`config.mk`:
```
export PLATFORM = asap7
export DESIGN_NAME = muldiv_unit
export DESIGN_NICKNAME = d
export VERILOG_FILES = /design/src/rtl/muldiv_unit.sv
export SDC_FILE = /design/constraint.sdc
export NUM_CORES = 1
export LEC_CHECK = 0
export ABC_AREA = 0
export BUFFER_PORTS_ARGS = -buffer_cell BUFx4_ASAP7_75t_R
export CORE_AREA = 1.2 1.2 32.8 33
export CORNER = BC
export CTS_CLUSTER_SIZE = 30
export DETAILED_ROUTE_END_ITERATION = 8
export DIE_AREA = 0 0 34 34.2
export GPL_TIMING_DRIVEN = 0
export PLACE_DENSITY_LB_ADDON = 0.05
export SLEW_MARGIN = 0
export SYNTH_ARGS = -nofsm -noshare
export SYNTH_HDL_FRONTEND = slang
export SYNTH_SLANG_ARGS = --single-unit
export TNS_END_PERCENT = 20
```
`constraint.sdc`:
```
# times in ps, capacitances in fF
create_clock -name i_clk -period 500 [get_ports i_clk]
set_input_delay 100 -clock i_clk [delete_from_list [all_inputs] [get_ports i_clk]]
set_output_delay 100 -clock i_clk [all_outputs]
set_load 2 [all_outputs]
```
`src/rtl/muldiv_unit.sv`:
```
// Multi-cycle multiply/divide engine with HI/LO registers.
// Radix-2 shift-add multiply and restoring divide, one bit per cycle.
module muldiv_unit #(
  parameter int DATA_WIDTH = 32
) (
  input  logic                  i_clk,
  input  logic                  i_rst,
  input  logic                  i_start,
  input  logic [5:0]            i_alu_ctrl,
  input  logic [DATA_WIDTH-1:0] i_rs,
  input  logic [DATA_WIDTH-1:0] i_rt,
  input  logic                  i_flush,
  output logic                  o_busy,
  output logic                  o_done,
  output logic [DATA_WIDTH-1:0] o_hi,
  output logic [DATA_WIDTH-1:0] o_lo,
  output logic [DATA_WIDTH-1:0] o_rd_data
);

  localparam int W  = DATA_WIDTH;
  localparam int CW = $clog2(W) + 1;

  localparam logic [5:0] F_MFHI  = 6'h10;
  localparam logic [5:0] F_MTHI  = 6'h11;
  localparam logic [5:0] F_MFLO  = 6'h12;
  localparam logic [5:0] F_MTLO  = 6'h13;
  localparam logic [5:0] F_MULT  = 6'h18;
  localparam logic [5:0] F_MULTU = 6'h19;
  localparam logic [5:0] F_DIV   = 6'h1a;
  localparam logic [5:0] F_DIVU  = 6'h1b;

  typedef enum logic [1:0] {
    S_IDLE,
    S_PREP,
    S_ITER,
    S_FIX
  } state_t;

  state_t         r_state;
  logic           r_div;
  logic           r_uns;
  logic [W-1:0]   r_a;
  logic [W-1:0]   r_b;
  logic [W-1:0]   r_rs;
  logic [2*W-1:0] r_acc;
  logic [CW-1:0]  r_cnt;
  logic           r_neg_q;
  logic           r_neg_r;
  logic           r_dz;
  logic [W-1:0]   r_hi;
  logic [W-1:0]   r_lo;
  logic           r_done;

  logic           w_is_md;
  logic           w_sa;
  logic           w_sb;
  logic [W-1:0]   w_abs_a;
  logic [W-1:0]   w_abs_b;
  logic [W:0]     w_madd;
  logic [W:0]     w_dsh;
  logic [W:0]     w_dsub;
  logic           w_dge;
  logic [W-1:0]   w_rem;
  logic [2*W-1:0] w_prod;
  logic [W-1:0]   w_q;
  logic [W-1:0]   w_r;

  assign w_is_md = (i_alu_ctrl == F_MULT) || (i_alu_ctrl == F_MULTU) ||
                   (i_alu_ctrl == F_DIV)  || (i_alu_ctrl == F_DIVU);

  assign w_sa    = ~r_uns & r_a[W-1];
  assign w_sb    = ~r_uns & r_b[W-1];
  assign w_abs_a = w_sa ? -r_a : r_a;
  assign w_abs_b = w_sb ? -r_b : r_b;

  // Multiply: acc = {partial high, remaining multiplier bits}
  assign w_madd = {1'b0, r_acc[2*W-1:W]} +
                  (r_acc[0] ? {1'b0, r_a} : '0);

  // Divide: acc = {partial remainder, dividend bits / quotient bits}
  assign w_dsh  = {r_acc[2*W-1:W], r_acc[W-1]};
  assign w_dsub = w_dsh - {1'b0, r_b};
  assign w_dge  = (w_dsh >= {1'b0, r_b});
  assign w_rem  = w_dge ? w_dsub[W-1:0] : w_dsh[W-1:0];

  assign w_prod = r_neg_q ? -r_acc : r_acc;
  assign w_q    = r_neg_q ? -r_acc[W-1:0] : r_acc[W-1:0];
  assign w_r    = r_neg_r ? -r_acc[2*W-1:W] : r_acc[2*W-1:W];

  always_ff @(posedge i_clk) begin
    if (i_rst) begin
      r_state <= S_IDLE;
      r_div   <= 1'b0;
      r_uns   <= 1'b0;
      r_a     <= '0;
      r_b     <= '0;
      r_rs    <= '0;
      r_acc   <= '0;
      r_cnt   <= '0;
      r_neg_q <= 1'b0;
      r_neg_r <= 1'b0;
      r_dz    <= 1'b0;
      r_hi    <= '0;
      r_lo    <= '0;
      r_done  <= 1'b0;
    end else begin
      r_done <= 1'b0;
      unique case (r_state)
        S_IDLE: begin
          if (i_start && !i_flush) begin
            if (w_is_md) begin
              r_div   <= i_alu_ctrl[1];
              r_uns   <= i_alu_ctrl[0];
              r_a     <= i_rs;
              r_b     <= i_rt;
              r_rs    <= i_rs;
              r_state <= S_PREP;
            end else if (i_alu_ctrl == F_MTHI) begin
              r_hi <= i_rs;
            end else if (i_alu_ctrl == F_MTLO) begin
              r_lo <= i_rs;
            end
          end
        end
        S_PREP: begin
          if (i_flush) begin
            r_state <= S_IDLE;
          end else begin
            r_neg_q <= w_sa ^ w_sb;
            r_neg_r <= w_sa;
            r_dz    <= (r_b == '0);
            r_cnt   <= '0;
            if (r_div) begin
              r_b   <= w_abs_b;
              r_acc <= {{W{1'b0}}, w_abs_a};
            end else begin
              r_a   <= w_abs_a;
              r_acc <= {{W{1'b0}}, w_abs_b};
            end
            r_state <= S_ITER;
          end
        end
        S_ITER: begin
          if (i_flush) begin
            r_state <= S_IDLE;
          end else begin
            if (r_div)
              r_acc <= {w_rem, r_acc[W-2:0], w_dge};
            else
              r_acc <= {w_madd, r_acc[W-1:1]};
            r_cnt <= r_cnt + CW'(1);
            if (r_cnt == CW'(W - 1))
              r_state <= S_FIX;
          end
        end
        S_FIX: begin
          r_state <= S_IDLE;
          if (!i_flush) begin
            r_done <= 1'b1;
            if (!r_div) begin
              r_hi <= w_prod[2*W-1:W];
              r_lo <= w_prod[W-1:0];
            end else if (r_dz) begin
              r_hi <= r_rs;
              r_lo <= '1;
            end else begin
              r_hi <= w_r;
              r_lo <= w_q;
            end
          end
        end
        default: r_state <= S_IDLE;
      endcase
    end
  end

  assign o_busy = (r_state != S_IDLE);
  assign o_done = r_done;
  assign o_hi   = r_hi;
  assign o_lo   = r_lo;

  always_comb begin
    o_rd_data = '0;
    if (i_alu_ctrl == F_MFHI)
      o_rd_data = r_hi;
    else if (i_alu_ctrl == F_MFLO)
      o_rd_data = r_lo;
  end

endmodule

```
==> results.yml, run 1 <==
floorplan:
  num_rows: 117
  die_x_um: 34
  coreArea_um2: 996
  initial_utilization_pct: 34.8
  dieArea_um2: 1160
  die_h_um: 34.2
  ios: 172
place:
  routabilityCongestion: 0.674
  port_buffers: 170
  hpwl_um: 12800
  dpl-instance-area_um2: 373
sta:
  slew_viol_final: 0
  fmax_mhz: 2030
  finalClockSkew_ps: 9.55
  finalHoldViolCount: 0
  rsz0062_at_grt: "false"
  setup_viol: 0
  period_minus_slack_ps: 494
  tightest_slew_ps: 107
  finalCritPeriodShare_pct: 98.8
  max_slew_margin_pct: 66.7
clock_tree:
  cts_setup_buffers: 0
  cts-buffers-inserted: 17
  clk_latency_ps: 71
  cts_tree: "done"
  ctsRootBufferMaster: "BUFx8"
  clock_sinks: 238
  cts_hold_buffers: 0
  clk_pin_slew_worst_paths_ps: 16
  htreeDepth: 1
  cts_buffer_depth: 3
worst_setup_path:
  critPathMaxFanout: 28
  path_class: "flop to flop"
  r2r_end: "r_acc[61]"
  endpoint_kind: "flop"
  r2r_cells: 18
  cp.arrival_ps: 558
  crit_start: "r_acc[0]"
  cp-start-kind: "flop"
  crit_end: "r_acc[61]"
  reg2reg_slack_ps: 6
  crit_required_ps: 564
  r2r_start: "r_acc[0]"
synth:
  syn_area_um2: 347
  yosysTopAreaCellShare_pct: 20.0
  synth_area_leaders: "DFFHQNx1 (20%), XNOR2x2 (10%), AO21x1 (9.5%)"
  synth_top_cells_by_count: "AO21x1 (376), OA211x2 (246), BUFx2 (241), DFFHQNx1 (238), NAND2x1 (231)"
  syn_inst: 2987
  async_flop_share_pct: 0
  synthFlopType: "DFFHQNx1"
  yosysSeqAreaShare_pct: 20.0
  yosysMostFrequentCell: "AO21x1"
  ys_warn_count: 1
  ys_types: 54
  yosysTopAreaCell: "DFFHQNx1"
  synth-seq-cells: 238
  synthesis.nets: 3063
  syn-mean-instance-area_um2: 0.116
detailed_routing:
  top_layer_used: "M7"
  wire_per_inst_um: 4.46
  wl_m3_um: 7750
  vias: 31853
  ant_nets: 0
  wl_m4_um: 1350
  drtIter0Drc: 824
  drc: 0
  routed_wl_um: 15500
  dr.pass1.iters: 4
  wl_m2_um: 5800
  viasPerCell: 9.16
cells_and_area:
  final_cell_area_um2: 380
  diodes: 0
  drive_above_1_share_pct: 46.0
  area_delta_synth_final_pct: 9.66
  fin_nets: 3250
  final_core_utilization_pct: 38.2
global_routing:
  track_usage_pct: 15.2
  grt_pass1_wl_um: 20400
  grt_max_degree: 29
  first_global_vias: 26554
  gr-total-overflow: 0
pwr:
  total_power_w: 0.00170
  ir_drop_uv: 2450
  power.density_nw_per_um2: 4480
  p_leak_nw: 296
outcome:
  status: "finished, final reports clean"
job:
  cap_violations: 0
min_path:
  hold_class: "flop to flop"
  min_path_cells: 1
-- cell families (layout without fill, tap and decap cells) --
group                      after synthesis  in the layout  share of synthesized area [%]
DFF                                    238            238                           20.0
adders and majority gates               35             35                           1.37
and+or+nand+nor                        942            942                           25.1
buffers and inverters                  499            696                           9.19
AOI/OAI and AO/OA                     1006           1006                           31.9
xor gates and xnor gates               267            267                           12.4
-- registers in the layout (all words and copies together) (netlist names) --
register	count
o_lo	32
r_dz	1
r_neg_q	1
r_acc	64
r_rs	32
r_div	1
r_b	32
r_uns	1
o_done	1
r_neg_r	1
r_cnt	6
r_a	32
o_hi	32
r_state	2
-- area by class of cell --
type / count / area [µm²]
Timing Repair Buffer: 170 / 17.4
Inverter: 215 / 9.56
Clock buffer: 19 / 5.53
Sequential cell: 238 / 69.4
Fill cell: 5155 / 616
Clock inverter: 10 / 2.19
Buffer: 282 / 22.2
Tap cell: 293 / 8.54
Multi-Input combinational cell: 2250 / 245
-- critical path, stage by stage (launching register included) --
cell and delay (ps):
DFFHQNx1 37, BUFx4f 21, BUFx6f 20, BUFx6f 18, BUFx2 28, BUFx4f 36, OR2x2 31, FAx1 22
INVx1 16, OR2x2 20, MAJx2 19, OA21x2 20, OA21x2 22, OA211x2 29, OR3x1 28, OA31x2 23
XNOR2x1 17, AO32x1 24, AO21x1 16
-- cells in the final DEF (no fill, tap or decap), types with 9 or more instances in the layout --
cell type    n
OR3x1       93
OA22x2      10
MAJx2       33
DFFHQNx1   238
OA21x2     121
AND3x1     108
NOR2x1     126
AO21x1     376
BUFx4f      10
BUFx3       21
AO21x2       9
OR4x1       19
OAI22x1     17
INVx1      205
NAND2x1    231
AND5x1      19
INVx2        9
AO221x1     44
BUFx16f     14
AND2x2     191
XNOR2x2    226
OAI21x1     40
BUFx6f      12
AO22x1      18
AOI21x1     30
OR2x2       68
BUFx4      171
AOI211x1    33
XOR2x2      36
BUFx2      239
AO32x1      41
AND4x1      43
NAND3x1     20
OA211x2    246
-- power breakdown --
| part | leakage (nW) | total, W | switching (W) | internal [W] |
|---|---|---|---|---|
| combinational | 250 | 0.000309 | 0.000171 | 0.000138 |
| sequential | 39.3 | 0.000729 | 0.00000443 | 0.000725 |
| clock | 6.44 | 0.000665 | 0.000335 | 0.000331 |
-- per-stage QoR --
step	cells	setup slack (ps)	TNS, ps	hold WS, ps
6_report	3477	6.25	0	37.6
5_1_grt	3477	4.78	0	37.6
4_1_cts	3477	17.2	0	37.4
3_5_place_dp	3450	-62.1	-521	36.7
3_3_place_gp	3450	-61.1	-516	36.0
2_1_floorplan	2987	38.2	0	34.3
-- worst min-delay path by stage --
| stage | from | endpoint |
|---|---|---|
| 6_report | r_rs[0] | r_rs[0] |
| 5_1_grt | r_rs[0] | r_rs[0] |
| 4_1_cts | r_rs[0] | r_rs[0] |
| 3_5_place_dp | r_rs[0] | r_rs[0] |
| 3_3_place_gp | r_rs[0] | r_rs[0] |
| 2_1_floorplan | r_rs[0] | r_rs[0] |
-- per-layer routing --
metal	track usage, %	up-vias
M7	0.0521	-
M6	0.00529	2
M5	3.95	3
M4	3.28	354
M3	32.7	2392
M2	33.5	18258
M1	-	10844
-- repair_timing --
action,CTS,global route
resized for setup,1,2
pin swaps,0,0
setup endpoints to repair,13,2
No activity file was read; power rests on OpenSTA's default activity.
==> inputs of run 2 (changes only) <==
--- a/config.mk
+++ b/config.mk
@@ -6,12 +6,12 @@
 export NUM_CORES = 1
 export LEC_CHECK = 0
 export ABC_AREA = 0
-export BUFFER_PORTS_ARGS = -buffer_cell BUFx4_ASAP7_75t_R
 export CORE_AREA = 1.2 1.2 32.8 33
 export CORNER = BC
 export CTS_CLUSTER_SIZE = 30
 export DETAILED_ROUTE_END_ITERATION = 8
 export DIE_AREA = 0 0 34 34.2
+export DONT_BUFFER_PORTS = 1
 export GPL_TIMING_DRIVEN = 0
 export PLACE_DENSITY_LB_ADDON = 0.05
 export SLEW_MARGIN = 0
==> constraint.sdc (replaced) <==
# times in ps, capacitances in fF
create_clock -name i_clk -period 500 [get_ports i_clk]
set_input_delay 100 -clock i_clk [delete_from_list [all_inputs] [get_ports i_clk]]
set_output_delay 100 -clock i_clk [all_outputs]
set_load 1 [all_outputs]
==> run 2 against run 1 <==
Via count decreased by 2.8%; maximum frequency increased by 0.18%; die area unchanged; routed wire length increased by 0.77%; count of clock-buffer cells in the layout increased by 3; clock power increased by 2%; critical path type unchanged.
==> results.yml, run 2 (synthesized netlist as in run 1, its figures left out) <==
outcome:
  status: "finished, final reports clean"
sta:
  tightest_slew_ps: 114
  setup_viol: 0
  rsz0062_at_grt: "false"
  finalCritPeriodShare_pct: 98.6
  finalClockSkew_ps: 7.46
  period_minus_slack_ps: 493
  fmax_mhz: 2030
  max_slew_margin_pct: 64.4
  finalHoldViolCount: 0
  slew_viol_final: 0
  tns_ps: 0
  hold_slack_ps: 36.8
global_routing:
  first_global_vias: 25704
  grt_max_degree: 29
  track_usage_pct: 15.3
  grt_pass1_wl_um: 20300
  gr-total-overflow: 0
worst_setup_path:
  crit_chain: "BUFx4f -> BUFx6f -> BUFx6f -> BUFx2 -> BUFx4f -> OR2x2 -> FAx1 -> INVx1 -> OR2x2 -> MAJx2 -> OA21x2 -> OA21x2 -> OA211x2 -> OR3x1 -> OA31x2 -> XNOR2x1 -> AO32x1 -> AO21x1"
  cp_num_buf_inv: 6
  slowest_stage: "DFFHQNx1"
  critPathMaxFanout: 28
  path_class: "flop to flop"
  r2r_start: "r_acc[0]"
  cp-start-kind: "flop"
  critical_path.top_delay_family: "buffers and inverters"
  crit_required_ps: 563
  cp_slowest_stage_delay_ps: 37
  crit_start: "r_acc[0]"
  cp.arrival_ps: 556
  endpoint_kind: "flop"
detailed_routing:
  wire_per_inst_um: 4.73
  vias: 30953
  drc: 0
  routed_wl_um: 15600
  wl_m4_um: 1540
  ant_nets: 0
  wl_m2_um: 5780
  drtIter0Drc: 746
  wl_m3_um: 7720
  dr.pass1.iters: 4
  viasPerCell: 9.36
pwr:
  power.density_nw_per_um2: 4650
  p_leak_nw: 280
  ir_drop_uv: 2950
  total_power_w: 0.00168
floorplan:
  die_x_um: 34
  num_rows: 117
  die_h_um: 34.2
  dieArea_um2: 1160
  initial_utilization_pct: 34.8
  ios: 172
  coreArea_um2: 996
clock_tree:
  cts_buffer_depth: 3
  clock_sinks: 238
  clk_latency_ps: 70
  ctsRootBufferMaster: "BUFx8"
  htreeDepth: 1
  cts_setup_buffers: 0
  clk_pin_slew_worst_paths_ps: 15
  cts_tree: "done"
  cts-buffers-inserted: 17
place:
  dp_cells: 3280
  port_buffers: 0
  dpl-instance-area_um2: 355
  hpwl_um: 12800
  routabilityCongestion: 0.658
cells_and_area:
  largest-register: "r_acc"
  largest_register_ffs: 64
  ff_latch_area_um2: 69.4
  fin_nets: 3080
  fill_cells: 5102
  final_common_cell: "AO21x1"
  layout_common_cells: "AO21x1 (376), OA211x2 (246), BUFx2 (238), DFFHQNx1 (238), NAND2x1 (231)"
  instances_no_fill: 3307
  final_cell_area_um2: 362
  drive_above_1_share_pct: 42.9
  multi_input_area_um2: 245
  area_delta_synth_final_pct: 4.46
  diodes: 0
min_path:
  hold_class: "flop to flop"
  min_from: "r_rs[0]"
job:
  cap_violations: 0
==> run 2: what timing repair did <==
item | CTS | global route
hold buffers | 0 | 0
endpoints found under the setup margin | 13 | 2
gates cloned | 0 | 0
resized for setup | 1 | 2
==> run 2: final timing paths <==
kind               endpoint  slack [ps]  cells past startpoint
setup / recovery  r_acc[61]           7                     18
hold / removal      r_rs[0]          37                      1
setup reg to reg  r_acc[61]           7                     18
hold reg to reg     r_rs[0]          37                      1
==> run 2: final cells by class <==
cell class,count,share of cell area (%)
multi-input cells,2250,67.8
flip-flops and latches,238,19.2
plain buffers,282,6.13
inverters,215,2.64
well taps,293,2.36
clock buffers,22,1.67
clock inverters,7,0.274
==> run 2: per-stage QoR <==
| stage | setup slack, ps | util [%] |
|---|---|---|
| 4_1_cts | 17.2 | 36.4 |
| 3_5_place_dp | -55.5 | 35.7 |
| 2_1_floorplan | 38.2 | - |
| 3_3_place_gp | -54.8 | 35.7 |
| 6_report | 7.14 | 36.4 |
| 5_1_grt | 3.10 | 36.4 |
==> run 2: metal layers <==
metal / GRT usage [%] / vias to the layer above / part of all wire [%]
M7: 0 / - / 0.019
M6: 0 / 2 / 0
M5: 3.70 / 4 / 3.8
M4: 4.26 / 304 / 9.8
M3: 32.6 / 2307 / 49
M2: 33.3 / 17834 / 37
M1: - / 10502 / -
==> run 2: where the power goes <==
part           internal, W  leakage, nW  switching, W
combinational     0.000119          234      0.000158
sequential        0.000725         39.3    0.00000444
clock             0.000350         6.62      0.000328
==> inputs of run 3 (changes only) <==
==> constraint.sdc (replaced) <==
# times in ps, capacitances in fF
create_clock -name i_clk -period 540 [get_ports i_clk]
set_input_delay 108 -clock i_clk [delete_from_list [all_inputs] [get_ports i_clk]]
set_output_delay 108 -clock i_clk [all_outputs]
set_load 1 [all_outputs]
==> run 3 against run 2 <==
Global-route usage up 0.059 points; sequential power down 7.4%; flip-flop and latch count unchanged; via count about the same; worst hold slack about the same; sequential share of layout area about the same; clock power down 7.2%; maximum frequency down 0.93%; non-clock buffer count unchanged; clock skew down 0.36 ps; die area unchanged; critical endpoint unchanged; largest cell class unchanged; largest power group unchanged; highest routed layer is now M5.
==> results.yml, run 3 (synthesized netlist as in run 1, its figures left out) <==
sta:
  max_slew_margin_pct: 63.9
  period_minus_slack_ps: 497
  finalHoldViolCount: 0
  finalCritPeriodShare_pct: 92.1
  slew_viol_final: 0
  fmax_mhz: 2010
  rsz0062_at_grt: "false"
  tightest_slew_ps: 116
  setup_viol: 0
  finalClockSkew_ps: 7.10
pwr:
  internal_power_w: 0.00111
  p_comb_share_pct: 16.5
  pwr-share-clk_pct: 40.2
  power_switching_w: 0.000454
  swShare_pct: 29.1
  power.share.sequential_pct: 43.3
  p_leak_nw: 280
  total_power_w: 0.00156
  power.density_nw_per_um2: 4310
  ir_drop_uv: 2730
global_routing:
  track_usage_pct: 15.3
  first_global_vias: 25738
  grt_pass1_wl_um: 20400
  grt_max_degree: 23
  gr-total-overflow: 0
worst_setup_path:
  critPathMaxFanout: 28
  cp-start-kind: "flop"
  crit_required_ps: 603
  cp.arrival_ps: 561
  endpoint_kind: "flop"
  r2r_start: "r_acc[0]"
  crit_end: "r_acc[61]"
  path_class: "flop to flop"
  r2r_end: "r_acc[61]"
  r2r_cells: 18
  reg2reg_slack_ps: 43
  crit_start: "r_acc[0]"
detailed_routing:
  wire_per_inst_um: 4.73
  viasPerCell: 9.36
  dr.pass1.iters: 7
  drtIter0Drc: 740
  vias: 30961
  ant_nets: 0
  drc: 0
  routed_wl_um: 15700
floorplan:
  num_rows: 117
  die_x_um: 34
  coreArea_um2: 996
  ios: 172
  dieArea_um2: 1160
  die_h_um: 34.2
  initial_utilization_pct: 34.8
outcome:
  status: "finished, final reports clean"
clock_tree:
  clk_pin_slew_worst_paths_ps: 14
  cts_tree: "done"
  cts_buffer_depth: 3
  clock_sinks: 238
  ctsRootBufferMaster: "BUFx8"
  cts_hold_buffers: 0
  htreeDepth: 1
  clk_latency_ps: 69
  cts-buffers-inserted: 17
place:
  port_buffers: 0
  hpwl_um: 12800
  dpl-instance-area_um2: 355
  routabilityCongestion: 0.658
job:
  cap_violations: 0
cells_and_area:
  fill_cells: 5102
  fin_nets: 3080
  drive_above_1_share_pct: 42.9
  largest_register_ffs: 64
  largest-register: "r_acc"
  final_common_cell: "AO21x1"
  diodes: 0
  area_delta_synth_final_pct: 4.45
  final_cell_area_um2: 362
  layout_common_cells: "AO21x1 (376), OA211x2 (246), BUFx2 (238), DFFHQNx1 (238), NAND2x1 (231)"
min_path:
  hold_class: "flop to flop"
-- run 3: changes by cell type in the layout (fill, tap and decap cells not counted) --
cell	before	now
BUFx3	21	22
BUFx4f	13	12
-- run 3: worst min-delay path by stage --
stage	end	slack (ps)	startpoint	depth (start not counted)
2_1_floorplan	r_rs[0]	34	r_rs[0]	1
3_3_place_gp	r_rs[0]	36	r_rs[0]	1
3_5_place_dp	r_rs[0]	36	r_rs[0]	1
4_1_cts	r_rs[0]	37	r_rs[0]	1
5_1_grt	r_rs[0]	38	r_rs[0]	1
6_report	r_rs[0]	37	r_rs[0]	1
-- run 3: critical path, cell delays in order, from the launching register on --
cell,delay (ps)
DFFHQNx1,37
BUFx4f,21
BUFx6f,20
BUFx6f,18
BUFx2,29
BUFx3,41
OR2x2,31
FAx1,21
INVx1,15
OR2x2,20
MAJx2,19
OA21x2,20
OA21x2,22
OA211x2,29
OR3x1,30
OA31x2,23
XNOR2x1,17
AO32x1,24
AO21x1,16
-- run 3: area by class of cell --
| class | instances | area (µm²) | area share [%] |
|---|---|---|---|
| well taps | 293 | 8.54 | 2.36 |
| flip-flops and latches | 238 | 69.4 | 19.2 |
| clock buffers | 22 | 6.04 | 1.67 |
| inverters | 215 | 9.56 | 2.64 |
| plain buffers | 282 | 22.2 | 6.12 |
| clock inverters | 7 | 0.991 | 0.274 |
| multi-input cells | 2250 | 245 | 67.8 |
-- run 3: timing repair --
item / in CTS / in global routing
setup buffers: 0 / 0
endpoints found under the setup margin: 4 / 6
endpoints found under the hold margin: 0 / 0
resized for setup: 0 / 1
-- run 3: power groups by stage --
stage               clock network (W)  logic, W  registers (W)
floorplan                           0  0.000205       0.000697
global placement                    0  0.000254       0.000698
detailed placement                  0  0.000255       0.000698
CTS                          0.000629  0.000255       0.000676
global route                 0.000648  0.000263       0.000675
finish                       0.000628  0.000257       0.000675
-- run 3: metal layers --
layer  track usage (%)  routed length (µm)  vias to the layer above
M7                   0                   0                        -
M4                4.43                1490                      318
M6                   0                   0                        0
M5                3.74                 620                        0
M1                   -                   -                    10502
M3                32.7                7710                     2255
M2                33.3                5830                    17886
-- run 3: stage by stage --
step	instances	hold slack (ps)	worst slack (ps)	util, %	setup TNS, ps
finish	3307	36.8	42.5	36.4	0
global route	3307	37.9	17.1	36.4	0
CTS	3308	37.1	3.09	36.4	0
detailed placement	3280	36.4	-15.5	35.7	-52.1
global placement	3280	36.1	-14.8	35.7	-51.0
floorplan	2987	34.3	78.2	-	0
